<file path="src/rtl/vgatiming_gen.sv">
// vgatiming_gen: programmable VGA timing generator.
// Generates hSync/vSync/data-enable, pixel X/Y coordinates and line/frame
// interrupts from a shadowed timing set that is applied only at frame wrap.
// Counters and the output pipeline advance only while i_pixen is high.
// PIPE adds registered delay stages on the sync/de/coordinate outputs.
// Optional line-compare interrupt (o_intline): define VGATIMING_LINECMP_EN.
module vgatiming_gen #(
   parameter int CW   = 12,
   parameter int PIPE = 1
) (
   input  logic          i_clk,
   input  logic          i_reset,
   input  logic          i_pixen,
   input  logic [CW-1:0] i_hSyncStart,
   input  logic [CW-1:0] i_hBpStart,
   input  logic [CW-1:0] i_hVisibleStart,
   input  logic [CW-1:0] i_hEnd,
   input  logic          i_hSyncPol,
   input  logic [CW-1:0] i_vSyncStart,
   input  logic [CW-1:0] i_vBpStart,
   input  logic [CW-1:0] i_vVisibleStart,
   input  logic [CW-1:0] i_vEnd,
   input  logic          i_vSyncPol,
   input  logic          i_load,
   input  logic [CW-1:0] i_lineCmp,
   output logic          o_hSync,
   output logic          o_vSync,
   output logic          o_de,
   output logic [CW-1:0] o_x,
   output logic [CW-1:0] o_y,
   output logic          o_inth,
   output logic          o_intv,
   output logic          o_intline,
   output logic          o_loadPending
);

   localparam logic [CW-1:0] ALL_ONES = {CW{1'b1}};

   // ------------------------------------------------------------------
   // Active timing set
   // ------------------------------------------------------------------
   logic [CW-1:0] h_sync_start_q, h_sync_start_d;
   logic [CW-1:0] h_bp_start_q,   h_bp_start_d;
   logic [CW-1:0] h_vis_start_q,  h_vis_start_d;
   logic [CW-1:0] h_end_q,        h_end_d;
   logic          h_pol_q,        h_pol_d;
   logic [CW-1:0] v_sync_start_q, v_sync_start_d;
   logic [CW-1:0] v_bp_start_q,   v_bp_start_d;
   logic [CW-1:0] v_vis_start_q,  v_vis_start_d;
   logic [CW-1:0] v_end_q,        v_end_d;
   logic          v_pol_q,        v_pol_d;

   // ------------------------------------------------------------------
   // Counters, wrap detection and load handshake
   // ------------------------------------------------------------------
   logic [CW-1:0] hcnt_q, hcnt_d;
   logic [CW-1:0] vcnt_q, vcnt_d;
   logic [CW-1:0] vcnt_next;
   logic          load_pending_q, load_pending_d;
   logic          h_wrap;
   logic          v_wrap;
   logic          line_wrap;
   logic          frame_wrap;
   logic          apply_load;

   // Wrap conditions: programmed end or all-ones, so bad timing cannot lock up
   always_comb begin
      h_wrap     = (hcnt_q == h_end_q) || (hcnt_q == ALL_ONES);
      v_wrap     = (vcnt_q == v_end_q) || (vcnt_q == ALL_ONES);
      line_wrap  = i_pixen && h_wrap;
      frame_wrap = line_wrap && v_wrap;
      apply_load = frame_wrap && (load_pending_q || i_load);
      vcnt_next  = v_wrap ? '0 : vcnt_q + CW'(1);
   end

   // Next-state for the pixel and line counters
   always_comb begin
      hcnt_d = hcnt_q;
      vcnt_d = vcnt_q;
      if (i_pixen) begin
         hcnt_d = h_wrap ? '0 : hcnt_q + CW'(1);
      end
      if (line_wrap) begin
         vcnt_d = vcnt_next;
      end
   end

   // Pending flag: set by a load request, cleared by the frame wrap that
   // consumes it; a request arriving on the wrap cycle is applied at once
   always_comb begin
      load_pending_d = load_pending_q || i_load;
      if (frame_wrap) begin
         load_pending_d = 1'b0;
      end
   end

   // Shadow-to-active transfer only at a frame wrap with a load outstanding
   always_comb begin
      h_sync_start_d = h_sync_start_q;
      h_bp_start_d   = h_bp_start_q;
      h_vis_start_d  = h_vis_start_q;
      h_end_d        = h_end_q;
      h_pol_d        = h_pol_q;
      v_sync_start_d = v_sync_start_q;
      v_bp_start_d   = v_bp_start_q;
      v_vis_start_d  = v_vis_start_q;
      v_end_d        = v_end_q;
      v_pol_d        = v_pol_q;
      if (apply_load) begin
         h_sync_start_d = i_hSyncStart;
         h_bp_start_d   = i_hBpStart;
         h_vis_start_d  = i_hVisibleStart;
         h_end_d        = i_hEnd;
         h_pol_d        = i_hSyncPol;
         v_sync_start_d = i_vSyncStart;
         v_bp_start_d   = i_vBpStart;
         v_vis_start_d  = i_vVisibleStart;
         v_end_d        = i_vEnd;
         v_pol_d        = i_vSyncPol;
      end
   end

   // Timing, counter and handshake registers; reset takes the live inputs
   always_ff @(posedge i_clk) begin
      if (i_reset) begin
         h_sync_start_q <= i_hSyncStart;
         h_bp_start_q   <= i_hBpStart;
         h_vis_start_q  <= i_hVisibleStart;
         h_end_q        <= i_hEnd;
         h_pol_q        <= i_hSyncPol;
         v_sync_start_q <= i_vSyncStart;
         v_bp_start_q   <= i_vBpStart;
         v_vis_start_q  <= i_vVisibleStart;
         v_end_q        <= i_vEnd;
         v_pol_q        <= i_vSyncPol;
         hcnt_q         <= '0;
         vcnt_q         <= '0;
         load_pending_q <= 1'b0;
      end else begin
         h_sync_start_q <= h_sync_start_d;
         h_bp_start_q   <= h_bp_start_d;
         h_vis_start_q  <= h_vis_start_d;
         h_end_q        <= h_end_d;
         h_pol_q        <= h_pol_d;
         v_sync_start_q <= v_sync_start_d;
         v_bp_start_q   <= v_bp_start_d;
         v_vis_start_q  <= v_vis_start_d;
         v_end_q        <= v_end_d;
         v_pol_q        <= v_pol_d;
         hcnt_q         <= hcnt_d;
         vcnt_q         <= vcnt_d;
         load_pending_q <= load_pending_d;
      end
   end

   // ------------------------------------------------------------------
   // Region decode on the current counter values
   // ------------------------------------------------------------------
   logic          h_sync_act;
   logic          h_vis;
   logic          v_sync_act;
   logic          v_vis;
   logic          dec_hs;
   logic          dec_vs;
   logic          dec_de;
   logic [CW-1:0] dec_x;
   logic [CW-1:0] dec_y;

   // Sync/visible windows and coordinates relative to the visible origin
   always_comb begin
      h_sync_act = (hcnt_q >= h_sync_start_q) && (hcnt_q < h_bp_start_q);
      h_vis      = (hcnt_q >= h_vis_start_q) && (hcnt_q <= h_end_q);
      v_sync_act = (vcnt_q >= v_sync_start_q) && (vcnt_q < v_bp_start_q);
      v_vis      = (vcnt_q >= v_vis_start_q) && (vcnt_q <= v_end_q);
      dec_hs     = h_sync_act ? h_pol_q : ~h_pol_q;
      dec_vs     = v_sync_act ? v_pol_q : ~v_pol_q;
      dec_de     = h_vis && v_vis;
      dec_x      = dec_de ? (hcnt_q - h_vis_start_q) : '0;
      dec_y      = v_vis ? (vcnt_q - v_vis_start_q) : '0;
   end

   // ------------------------------------------------------------------
   // Output pipeline: stage 0 registers the decode, stages 1..PIPE delay it
   // ------------------------------------------------------------------
   genvar gi;
   generate
      for (gi = 0; gi <= PIPE; gi++) begin : g_stage
         logic          hs_d, vs_d, de_d;
         logic [CW-1:0] x_d, y_d;
         logic          hs_q, vs_q, de_q;
         logic [CW-1:0] x_q, y_q;

         if (gi == 0) begin : g_src
            assign hs_d = dec_hs;
            assign vs_d = dec_vs;
            assign de_d = dec_de;
            assign x_d  = dec_x;
            assign y_d  = dec_y;
         end else begin : g_src
            assign hs_d = g_stage[gi-1].hs_q;
            assign vs_d = g_stage[gi-1].vs_q;
            assign de_d = g_stage[gi-1].de_q;
            assign x_d  = g_stage[gi-1].x_q;
            assign y_d  = g_stage[gi-1].y_q;
         end

         // One delay stage advancing on enabled pixels; reset flushes to idle
         always_ff @(posedge i_clk) begin
            if (i_reset) begin
               hs_q <= ~i_hSyncPol;
               vs_q <= ~i_vSyncPol;
               de_q <= 1'b0;
               x_q  <= '0;
               y_q  <= '0;
            end else if (i_pixen) begin
               hs_q <= hs_d;
               vs_q <= vs_d;
               de_q <= de_d;
               x_q  <= x_d;
               y_q  <= y_d;
            end
         end
      end
   endgenerate

   assign o_hSync       = g_stage[PIPE].hs_q;
   assign o_vSync       = g_stage[PIPE].vs_q;
   assign o_de          = g_stage[PIPE].de_q;
   assign o_x           = g_stage[PIPE].x_q;
   assign o_y           = g_stage[PIPE].y_q;
   assign o_loadPending = load_pending_q;

   // ------------------------------------------------------------------
   // Interrupts: undelayed, one clock wide, on the enabled wrap cycle
   // ------------------------------------------------------------------
   assign o_inth = line_wrap && !i_reset;
   assign o_intv = frame_wrap && !i_reset;

`ifdef VGATIMING_LINECMP_EN
   // Fires on the wrap into the line that matches the live compare value
   assign o_intline = line_wrap && !i_reset && (vcnt_next == i_lineCmp);
`else
   logic unused_linecmp;
   assign unused_linecmp = ^i_lineCmp;
   assign o_intline      = 1'b0;
`endif

endmodule

</file>
<file path="config.mk">
export PLATFORM = asap7
export DESIGN_NAME = vgatiming_gen
export DESIGN_NICKNAME = d
export VERILOG_FILES = /design/src/rtl/vgatiming_gen.sv
export SDC_FILE = /design/constraint.sdc
export NUM_CORES = 1
export LEC_CHECK = 0
export ABC_AREA = 1
export BUFFER_PORTS_ARGS = -buffer_cell BUFx2_ASAP7_75t_R
export CAP_MARGIN = 20
export CORE_MARGIN = 1.2
export CORE_UTILIZATION = 48
export CORNER = TC
export DETAILED_ROUTE_END_ITERATION = 12
export PLACE_DENSITY = 0.65
export REMOVE_ABC_BUFFERS = 1
export SYNTH_ARGS = -nofsm -noshare
export SYNTH_HDL_FRONTEND = slang
export SYNTH_SLANG_ARGS = --single-unit
</file>
<file path="constraint.sdc">
# times in ps, capacitances in fF
create_clock -name i_clk -period 590 [get_ports i_clk]
set_input_delay 118 -clock i_clk [delete_from_list [all_inputs] [get_ports i_clk]]
set_output_delay 118 -clock i_clk [all_outputs]
set_load 1 [all_outputs]
</file>
# Word-level counts from Yosys, hierarchy flattened
# Cells that the tools add are included.
# word_totals
reg_bits,177
in_bits,114
out_inout_bits,31
elab_cells,94
# op_classes
add_sub_neg,4
magnitude_cmp,8
eq_ne,4
n_mux,34
bitwise,4
reduce_logical,17
# ops
cell,count
$mux W12,20
$ge A12 B12 Y1,4
$add A12 B1 Y12 const B,2
$eq A12 B12 Y1,2
$eq A12 B12 Y1 const B,2
$le A12 B12 Y1,2
$lt A12 B12 Y1,2
$sub A12 B12 Y12,2
$mux W1,14
$logic_and A1 B1 Y1,10
$not A1 Y1,4
$reduce_bool A2 Y1,2
$logic_or A1 B1 Y1,3
$reduce_or A2 Y1,1
$logic_not A1 Y1,1

# Logic depth before layout (Yosys ltp)
# Gate-level depths: netlist of run 1.
# depth
ltp_word,7
ltp_mapped,14
mapped_depth_nobuf,11

# Least setup slack after synthesis of run 1
# OpenSTA, ideal clock, no wires.
# synth_path
path_type,input to output
from,input i_pixen
to,output o_inth
t_arrival_ps,333.2
t_required_ps,472.0
path_slack_ps,138.8
path_stages,9
n_path_buf,2
path_cell_list,BUFx2 > NAND2x1 > NOR2x1 > NAND2x1 > OR4x1 > NOR2x1 > NOR2x1 > BUFx2 > NOR2x1
# synth_via
elab_chain_len,2
# synth_lines
item,line,text
"start, declared",13,"input logic i_pixen,"
$logic_and A1 B1 Y1,70,line_wrap = i_pixen && h_wrap;
$logic_and A1 B1 Y1,236,assign o_inth = line_wrap && !i_reset;
"end, declared",31,"output logic o_inth,"
# No other way between the ends.

# Worst setup path in the final report of run 1
# layout_path
from,register hcnt_q[2]
to,output o_intv
# layout_via
elab_chain_len,5
elab_cells_between_ends,6
cone_classes,eq/ne: 2; reduce/logical: 4
# layout_lines
item,line,text
"start, declared",56,"logic [CW-1:0] hcnt_q, hcnt_d;"
"start signal, assigned",150,hcnt_q <= hcnt_d;
$eq A12 B12 Y1,68,h_wrap = (hcnt_q == h_end_q) || (hcnt_q == ALL_ONES);
$logic_or A1 B1 Y1 (*),68,
$logic_and A1 B1 Y1 (*),70,
$logic_and A1 B1 Y1 (*),71,frame_wrap = line_wrap && v_wrap;
$logic_and A1 B1 Y1 (*),237,assign o_intv = frame_wrap && !i_reset;
"end, declared",32,"output logic o_intv,"
# Every way passes the cells marked *; elsewhere a longest branch is shown, timed or not.

==> key figures, run 1 <==
Outcome
  – Status: finished clean

Floorplanning
  – DIE WIDTH: 21.3 um
  – I/O pin count: 145
  – Die height: 21.3 um
  – FP Rows: 69
  – Initial Utilization: 48.8%
  – Placeable Area: 350 um2
  – Die Area: 453 um2

Finish
  – Post-route cell area: 183 um2
  – # nets final: 1546
  – Diodes inserted: 0
  – Area delta synth->final: 7.19%
  – Commonest cells after routing, fill and taps aside: 208 x INVx1, 208 x NAND2x1, 177 x DFFHQNx1, 156 x OAI21x1, 133 x BUFx2
  – Ratio of cells with drive above 1 in the final layout: 23.0%
  – Fill cells: 1910

STA
  – Final worst-path cycle share: a little over 90%
  – Final Hold Violating Endpoints: 0
  – Setup Viol. Count Final: 0
  – Final TNS setup: 0 ps
  – Final min period: ~540 ps
  – Max Clock Skew: 6.84 ps
  – Post-route setup slack: 48.8 ps
  – Max Slew Vio Count: 0
  – FMAX: 1850 MHz
  – Slew @ Worst Pin: 230 ps
  – RSZ-0062 raised after global routing: false
  – Max-slew headroom: 28.0%
  – Min Hold Slack: 52.1 ps

Setup path
  – Slowest CP cell: DFFHQNx1
  – CP max FO: 8
  – Worst EP arrival: 423 ps
  – Cells along the critical path: NOR3x1 > NAND2x1 > NOR2x1 > NAND2x1 > OR4x1 > NOR2x1 > OAI21x1 > NOR3x1 > BUFx2
  – Nature of the critical path endpoint: primary output
  – Crit Path Category: reg -> out
  – Worst path required time: 472 ps
  – Worst setup SP type: flip-flop
  – Slowest stage delay, CP: about 90 ps

Placed design
  – Routability cong.: between 0.5 and 0.6
  – Dpl cell area: 177 um2
  – Pre-CTS setup slack: around 110 ps
  – DP Wirelength: 2320 um
  – IO Port Bufs: 131

Pwr
  – Static Leak: 152 nW
  – Max rail drop VDD: about 2.2 mV
  – Clk network pwr share: 36.8%
  – Sw Share: 29.2%
  – Pwr dens: 5250 mW/mm2
  – Sequential power share: 42.3%
  – Psw: 0.281 mW
  – Combinational share of power: 20.8%
  – Internal: 0.681 mW

Drt
  – Residual DRC: 0
  – Antenna Violating Nets Remaining: 0
  – DRT Pass-1 Iters: 6
  – M4 wire length: 179 um
  – Detailed Route WL: 3020 um
  – M2 WL: 1390 um
  – DR vias/cell: 6.68
  – M3 wire length: 1360 um
  – DRT iter0 DRCs: 199
  – DR WL/cell: 1.91 um
  – Total number of vias: 10500

Logic synthesis
  – Share of the synthesized area in the top cell type: 30.2%
  – Syn. warnings: 1
  – Syn_area_per_cell: 0.128 um2
  – Synthesized area: 171 um2
  – Seq/Total Area, Yosys: 30.2%
  – Largest cells by area after synthesis: DFFHQNx1 30%, NAND2x1 11%, OAI21x1 11%
  – Synth cell types: 38
  – Yosys top cell by area: DFFHQNx1
  – Mapped Cells: around 1300
  – FF+latch count, synth: 177

Clock tree
  – CTS H-tree lvls: 4
  – CTS max path bufs: 2
  – Clk sinks: 177
  – Worst skew pair latency: 87 ps
  – Root Buffer: BUFx4
  – Reg clk slew, reported paths: 17 ps
  – Post-CTS setup buffers: 0
  – Post-CTS Hold Fix Bufs: 0
  – Post-CTS Resized: 0
  – CTS buffer count: 17
  – CTS tree: built

Global routing
  – Vias in the first global route: 10200
  – First-pass GRT wire length: roughly 4900 um
  – Congestion Overflow GR: 0
  – Pin count of the biggest net entering global routing: between 90 and 100
  – Gr usage total: a little over 8%

Job
  – Max-cap violations: 0

Hold path
  – Hold Crit Class: reg -> reg
==> kinds of logic after synthesis <==
kind of cell             Yosys count  synth area share, %
AND/OR/NAND/NOR                  475                 29.4
buffers and inverters            302                 11.5
AO/OA/AOI/OAI                    284                 19.7
flip-flops                       177                 30.2
XOR/XNOR                          74                 6.96
adder cells (fa/ha/maj)           27                 2.24
other                              1               0.0256
==> layer usage <==
metal,vias up,global-route usage [%],part of all wire [%]
M1,4407,-,-
M2,5703,20.6,46
M3,343,15.5,45
M4,87,2.12,5.9
M5,0,2.10,2.9
M6,0,0,0
M7,-,0,0
==> power groups by stage <==
stage | Clock [mW] | Combinational [mW] | Sequential (mW)
global placement | 0 | 0.200 | 0.419
global route | 0.368 | 0.212 | 0.408
finish | 0.354 | 0.200 | 0.407
detailed placement | 0 | 0.201 | 0.419
floorplan | 0 | 0.177 | 0.417
CTS | 0.359 | 0.202 | 0.407
==> cell usage after synthesis, drive strengths merged <==
cell type / n
AND4: 1
AO221: 2
NOR3: 5
OAI22: 1
OA21: 7
AND2: 23
MAJ: 23
AOI211: 2
XOR2: 52
NAND3: 104
AO22: 30
OAI21: 156
AOI21: 44
INV: 219
OR4: 4
TIELO: 1
FA: 4
OA22: 1
NAND2: 213
BUF: 83
NOR2: 94
XNOR2: 22
OR3: 15
AO21: 21
AOI22: 20
AND3: 16
DFFHQN: 177
==> worst paths after layout <==
| kind | slack [ps] | cells after the start | end | start |
|---|---|---|---|---|
| worst max-delay path | 49 | 9 | o_intv | hcnt_q[2] |
| worst max register to register | 117 | 12 | h_sync_start_q[8] | hcnt_q[2] |
| worst min register to register | 52 | 1 | g_stage[0].de_q | g_stage[0].de_q |
| worst min-delay path | 52 | 1 | g_stage[0].de_q | g_stage[0].de_q |
==> critical path, delay by kind of cell (launching register included) <==
kind                   cells  cell delay [ps]
and+or+nand+nor            7              194
DFF                        1               90
AOI/OAI and AO/OA          1               26
buffers and inverters      1               25
==> through the flow <==
| stage | utilization, % | cells | power (mW) |
|---|---|---|---|
| CTS | 52.3 | 1579 | 0.968 |
| detailed placement | 50.5 | 1547 | 0.621 |
| floorplan | - | 1257 | 0.594 |
| finish | 52.3 | 1579 | 0.962 |
| global placement | 50.5 | 1547 | 0.619 |
| global route | 52.3 | 1579 | 0.988 |
==> layout make-up <==
cell class | count | area, um2 | area share, %
clock buffer | 26 | 5.79 | 3.16
tap | 138 | 4.02 | 2.20
multi-input combinational | 860 | 99.7 | 54.4
clock inverter | 6 | 0.569 | 0.310
inverter | 219 | 9.77 | 5.33
tie | 1 | 0.0437 | 0.0239
timing repair buffer | 152 | 11.8 | 6.44
sequential | 177 | 51.6 | 28.2
Power figures use the tool's default switching activity.
==> run 2: changes to the inputs <==
CORE_MARGIN = default   (was 1.2)
CORE_UTILIZATION = 45   (was 48)
PLACE_DENSITY = 0.62   (was 0.65)
==> run 2 against run 1 <==
Sequential share of layout area grew 0.14 points. Clock skew increased by 0.46 ps. Highest routed layer unchanged. Critical path type unchanged. Total power down 5.5%.
==> key figures, run 2 (synthesis results as in run 1) <==
Outcome
  – Status: finished clean

Floorplanning
  – Die Area: 462 um2 (+2.1%)
  – DIE WIDTH: 21.5 um (+1.0%)
  – Die height: 21.5 um (+1.0%)
  – Placeable Area: 373 um2 (+6.4%)
  – FP Rows: 71 (+2.9%)
  – Initial Utilization: 45.9% (-3.0 points)
  – I/O pin count: 145 (unchanged)

Clock tree
  – CTS H-tree lvls: 4 (unchanged)
  – Worst skew pair latency: 89 ps (about the same)
  – CTS tree: built
  – Post-CTS setup buffers: 0 (unchanged)
  – Root Buffer: BUFx4
  – Post-CTS Hold Fix Bufs: 0 (unchanged)
  – CTS max path bufs: 2 (unchanged)
  – Post-CTS Resized: 0 (unchanged)
  – Reg clk slew, reported paths: 17 ps (about the same)
  – Clk sinks: 177 (unchanged)
  – CTS buffer count: 17 (unchanged)

Setup path
  – Worst setup SP type: flip-flop
  – Crit Path Category: reg -> out
  – Worst path required time: 472 ps (about the same)
  – Worst EP arrival: 437 ps (+13 ps)
  – CP max FO: 8 (unchanged)
  – Nature of the critical path endpoint: primary output

Placed design
  – Pre-CTS setup slack: 108 ps (-2.64 ps)
  – Placed cells: 1547 (unchanged)
  – DP Wirelength: 2320 um (-0.26%)
  – IO Port Bufs: 131 (unchanged)
  – Routability cong.: 0.544 (-1.4%)

STA
  – Final TNS setup: 0 ps (unchanged)
  – Max Slew Vio Count: 0 (unchanged)
  – Post-route setup slack: 35.4 ps (-13.4 ps)
  – Final Hold Violating Endpoints: 0 (unchanged)
  – Max Clock Skew: 7.30 ps (+0.459 ps)
  – RSZ-0062 raised after global routing: false
  – Min Hold Slack: 52.0 ps (-0.147 ps)
  – Setup Viol. Count Final: 0 (unchanged)
  – Slew @ Worst Pin: 179 ps (-51.2 ps)
  – Final min period: 555 ps (+13.4 ps)
  – Max-slew headroom: 44.1% (+16 points)
  – Final worst-path cycle share: 94.0% (+2.3 points)
  – FMAX: 1800 MHz (-2.4%)

Finish
  – Ratio of cells with drive above 1 in the final layout: 22.6% (-0.32 points)
  – Diodes inserted: 0 (unchanged)
  – Commonest cells after routing, fill and taps aside: 208 x INVx1, 208 x NAND2x1, 177 x DFFHQNx1, 156 x OAI21x1, 137 x BUFx2
  – Fill cells: 2051 (+7.4%)
  – Area delta synth->final: 6.64%
  – Finished Layout Cells: 1577 (-0.13%)
  – # nets final: 1543 (-0.19%)

Job
  – Max-cap violations: 0 (unchanged)

Drt
  – DR WL/cell: 1.96 um (+2.6%)
  – DRT Pass-1 Iters: 4 (-2)
  – Residual DRC: 0 (unchanged)
  – DRT iter0 DRCs: 173 (-13%)
  – Detailed Route WL: 3100 um (+2.5%)
  – Antenna Violating Nets Remaining: 0 (unchanged)
  – Total number of vias: 10500 (-0.085%)
  – DR vias/cell: 6.68 (about the same)

Global routing
  – Pin count of the biggest net entering global routing: 101 (+2.0%)
  – Gr usage total: 8.36% (+0.11 points)
  – First-pass GRT wire length: 4900 um (+0.39%)
  – Congestion Overflow GR: 0 (unchanged)
  – Vias in the first global route: 9915 (-2.9%)

Pwr
  – Pwr dens: 4980 mW/mm2 (-5.0%)
  – Sequential power share: 44.8% (+2.5 points)
  – Psw: 0.268 mW (-4.7%)
  – Design Power: 0.909 mW (-5.5%)
  – Combinational share of power: 22.1% (+1.3 points)
  – Internal: 0.641 mW (-5.9%)
  – Static Leak: 151 nW (-0.81%)
  – Clk network pwr share: 33.0% (-3.8 points)
  – Sw Share: 29.5% (+0.25 points)
  – Max rail drop VDD: 1.76 mV (-21%)

Hold path
  – Hold Crit Class: reg -> reg
run 2: cell count changes in the layout (fill, tap and decap cells not counted), moves of 2 or more:
cell,change
BUFx3,-4
BUFx6f,-2
INVx5,-3
BUFx2,+4
run 2: layout make-up:
class                      instances  area (um2)  area share (%)
timing repair buffer             149        12.0            6.58
clock buffer                      26        4.88            2.68
sequential                       177        51.6            28.3
clock inverter                     3       0.219           0.120
tap                              142        4.14            2.27
multi-input combinational        860        99.7            54.7
inverter                         219        9.77            5.36
tie                                1      0.0437          0.0240
run 2: worst max-delay path, stage by stage, from the launching register on:
cell and delay (ps):
DFFHQNx1 94, NOR3x1 44, NAND2x1 29, NOR2x1 21, NAND2x1 32, OR4x1 32
NOR2x1 21, OAI21x1 23, NOR3x1 21, BUFx2 30
run 2: power by group through the flow:
stage,registers (mW),logic (mW),clock network (mW)
floorplan,0.417,0.177,0
global placement,0.419,0.200,0
detailed placement,0.419,0.202,0
CTS,0.408,0.202,0.307
global route,0.409,0.212,0.316
finish,0.407,0.201,0.300
run 2: final timing paths:
path,from,end,slack [ps],cells past startpoint
max,hcnt_q[2],o_intv,35,9
min,g_stage[0].de_q,g_stage[0].de_q,52,1
max reg2reg,hcnt_q[2],v_bp_start_q[9],112,12
min reg2reg,g_stage[0].de_q,g_stage[0].de_q,52,1
run 2: per-layer routing:
layer  part of all wire [%]  up-vias  track usage (%)  wire length, um
M3                       45      360             15.5             1400
M1                        -     4398                -                -
M6                        0        0                0                0
M5                      3.1        0             2.44               96
M4                      6.3       90             2.32              194
M2                       45     5683             20.7             1400
M7                        0        -                0                0
run 2: through the flow:
stage                     area [um2]  utilization, %
after global placement           177            47.4
after floorplan                  161               -
after global routing             182            48.9
after detailed placement         177            47.4
final                            182            48.9
after CTS                        182            48.8
==> run 3: changes to the inputs <==
CORE_UTILIZATION = 25   (was 45)
PLACE_DENSITY = 0.39   (was 0.62)
==> run 3 against run 2 <==
Flip-flop and latch count did not move. Total power up 16%. Clock-buffer cell count shrank 1. Worst setup slack better by 4.0 ps. Clock power increased by 46%. Register-to-register slack improved by 9 ps. Critical path type unchanged. Largest cell class unchanged. Highest routed layer unchanged.
==> key figures, run 3 (synthesis results as in run 1) <==
Setup path
  – CP bufs+invs: 1 (unchanged)
  – Worst path required time: 472 ps (about the same)
  – Cells along the critical path: NOR3x1 > NAND2x1 > NOR2x1 > NAND2x1 > OR4x1 > NOR2x1 > OAI21x1 > NOR3x1 > BUFx2
  – Slowest CP cell: DFFHQNx1
  – CP max FO: 8 (unchanged)
  – Nature of the critical path endpoint: primary output
  – CP top delay family: simple AND/OR/NAND/NOR gates
  – Cell count along the critical path: 9 (unchanged)
  – Worst setup SP type: flip-flop
  – Worst EP arrival: 433 ps (-4 ps)
  – RR Startpoint: hcnt_q[2]
  – Crit Path Category: reg -> out
  – Path depth of the worst reg2reg path: 12 (unchanged)
  – R2r endpoint: h_sync_start_q[8]
  – R2R setup slack: 120 ps (+9 ps)
  – Slowest stage delay, CP: 92 ps (-2 ps)

Finish
  – Post-route cell area: 188 um2 (+3.4%)
  – Diodes inserted: 0 (unchanged)
  – Commonest cells after routing, fill and taps aside: 208 x INVx1, 208 x NAND2x1, 177 x DFFHQNx1, 156 x OAI21x1, 131 x BUFx2
  – Finished Layout Cells: 1686 (+6.9%)
  – # nets final: 1551 (+0.52%)
  – Ratio of cells with drive above 1 in the final layout: 23.2% (+0.54 points)
  – Area delta synth->final: 10.2%

Floorplanning
  – Initial Utilization: 25.3% (-21 points)
  – I/O pin count: 145 (unchanged)
  – Die Area: 792 um2 (+72%)
  – Placeable Area: 676 um2 (+81%)
  – Die height: 28.2 um (+31%)
  – FP Rows: 96 (+35%)
  – DIE WIDTH: 28.2 um (+31%)

Global routing
  – Pin count of the biggest net entering global routing: 99 (-2.0%)
  – First-pass GRT wire length: 5690 um (+16%)
  – Gr usage total: 5.88% (-2.5 points)
  – Vias in the first global route: 10100 (+1.8%)
  – Congestion Overflow GR: 0 (unchanged)

Clock tree
  – Post-CTS Resized: 0 (unchanged)
  – Clk sinks: 177 (unchanged)
  – Root Buffer: BUFx8
  – Worst skew pair latency: 84 ps (-5 ps)
  – CTS max path bufs: 2 (unchanged)
  – CTS buffer count: 17 (unchanged)
  – Post-CTS setup buffers: 0 (unchanged)
  – Post-CTS Hold Fix Bufs: 0 (unchanged)
  – CTS H-tree lvls: 4 (unchanged)
  – CTS tree: built
  – Reg clk slew, reported paths: 14 ps (-3 ps)

STA
  – Setup Viol. Count Final: 0 (unchanged)
  – Post-route setup slack: 39.5 ps (+4.01 ps)
  – Final min period: 551 ps (-4.01 ps)
  – Max-slew headroom: 25.8% (-18 points)
  – Max Slew Vio Count: 0 (unchanged)
  – Max Clock Skew: 8.07 ps (+0.771 ps)
  – Slew @ Worst Pin: 237 ps (+58.5 ps)
  – FMAX: 1820 MHz (+0.73%)
  – RSZ-0062 raised after global routing: false
  – Final worst-path cycle share: 93.3% (-0.68 points)
  – Final Hold Violating Endpoints: 0 (unchanged)

Drt
  – DRT iter0 DRCs: 141 (-18%)
  – DR WL/cell: 2.23 um (+14%)
  – DR vias/cell: 6.28 (-5.9%)
  – DRT Pass-1 Iters: 4 (unchanged)
  – M2 WL: 1790 um (+28%)
  – Total number of vias: 10600 (+0.59%)
  – Residual DRC: 0 (unchanged)
  – M3 wire length: 1690 um (+20%)
  – Detailed Route WL: 3770 um (+22%)
  – M4 wire length: 166 um (-14%)
  – Antenna Violating Nets Remaining: 0 (unchanged)

Hold path
  – Hold Path Depth: 1 (unchanged)
  – Hold Crit Class: reg -> reg
  – Worst Hold End: g_stage[0].de_q
  – Worst hold start: g_stage[0].de_q

Placed design
  – Routability cong.: 0.533 (-2.1%)
  – Pre-CTS setup slack: 128 ps (+20.4 ps)
  – Placed cells: 1655 (+7.0%)
  – DP Wirelength: 2800 um (+21%)
  – IO Port Bufs: 131 (unchanged)
  – Dpl cell area: 180 um2 (+2.0%)

Pwr
  – Pwr dens: 5580 mW/mm2 (+12%)
  – Static Leak: 156 nW (+3.5%)
  – Max rail drop VDD: 2.53 mV (+44%)

Outcome
  – Status: finished clean

Job
  – Max-cap violations: 0 (unchanged)
run 3: changes by cell type in the layout (fill, tap and decap cells not counted):
cell / delta
BUFx10: -15
BUFx16f: +16
BUFx2: -6
BUFx3: +9
BUFx4: -1
BUFx4f: +2
BUFx6f: +1
BUFx8: +1
INVx3: -1
INVx5: +1
INVx6: +3
run 3: cell type report:
cell class	instances	area (um2)
tie cells	1	0.0437
inverters	219	9.77
well taps	241	7.03
fillers	3262	488
clock buffers	25	7.46
flip-flops and latches	177	51.6
multi-input cells	860	99.7
repair buffers	157	12.3
clock inverters	6	0.598
run 3: worst max path at each step:
stage               slack [ps]  startpoint               to
floorplan                -1001     i_reset  h_bp_start_q[0]
global placement           128   hcnt_q[2]           o_intv
detailed placement         128   hcnt_q[2]           o_intv
CTS                         34   hcnt_q[2]           o_intv
global route                23   hcnt_q[2]           o_intv
finish                      39   hcnt_q[2]           o_intv
run 3: per-layer routing:
layer,track usage [%],share of wire [%]
M2,14.4,48
M4,1.84,4.4
M5,1.79,3.1
M6,0,0
M3,10.8,45
M7,0,0
run 3: through the flow:
stage | util (%) | hold WS, ps | TNS (ps) | power [mW]
2_1_floorplan | - | 50.8 | -99245 | 0.594
3_3_place_gp | 26.7 | 52.2 | 0 | 0.625
3_5_place_dp | 26.7 | 53.7 | 0 | 0.625
4_1_cts | 27.9 | 51.7 | 0 | 1.06
5_1_grt | 27.9 | 51.9 | 0 | 1.09
6_report | 27.9 | 52.8 | 0 | 1.05
run 3: worst register-to-register path, stage delays in order, from the launching register on:
cell	delay, ps
DFFHQNx1	88
INVx1	45
NAND2x1	18
AND2x2	25
NAND2x2	16
NOR2x2	19
NAND2x2	21
OAI21x1	18
NAND2x2	41
OAI21x1	29
BUFx10	48
NAND3x1	77
NAND2x1	15
run 3: power breakdown:
| part | internal, mW | total (mW) | switching (mW) |
|---|---|---|---|
| clock network | 0.276 | 0.439 | 0.164 |
| registers | 0.389 | 0.409 | 0.0202 |
| logic | 0.0822 | 0.203 | 0.120 |
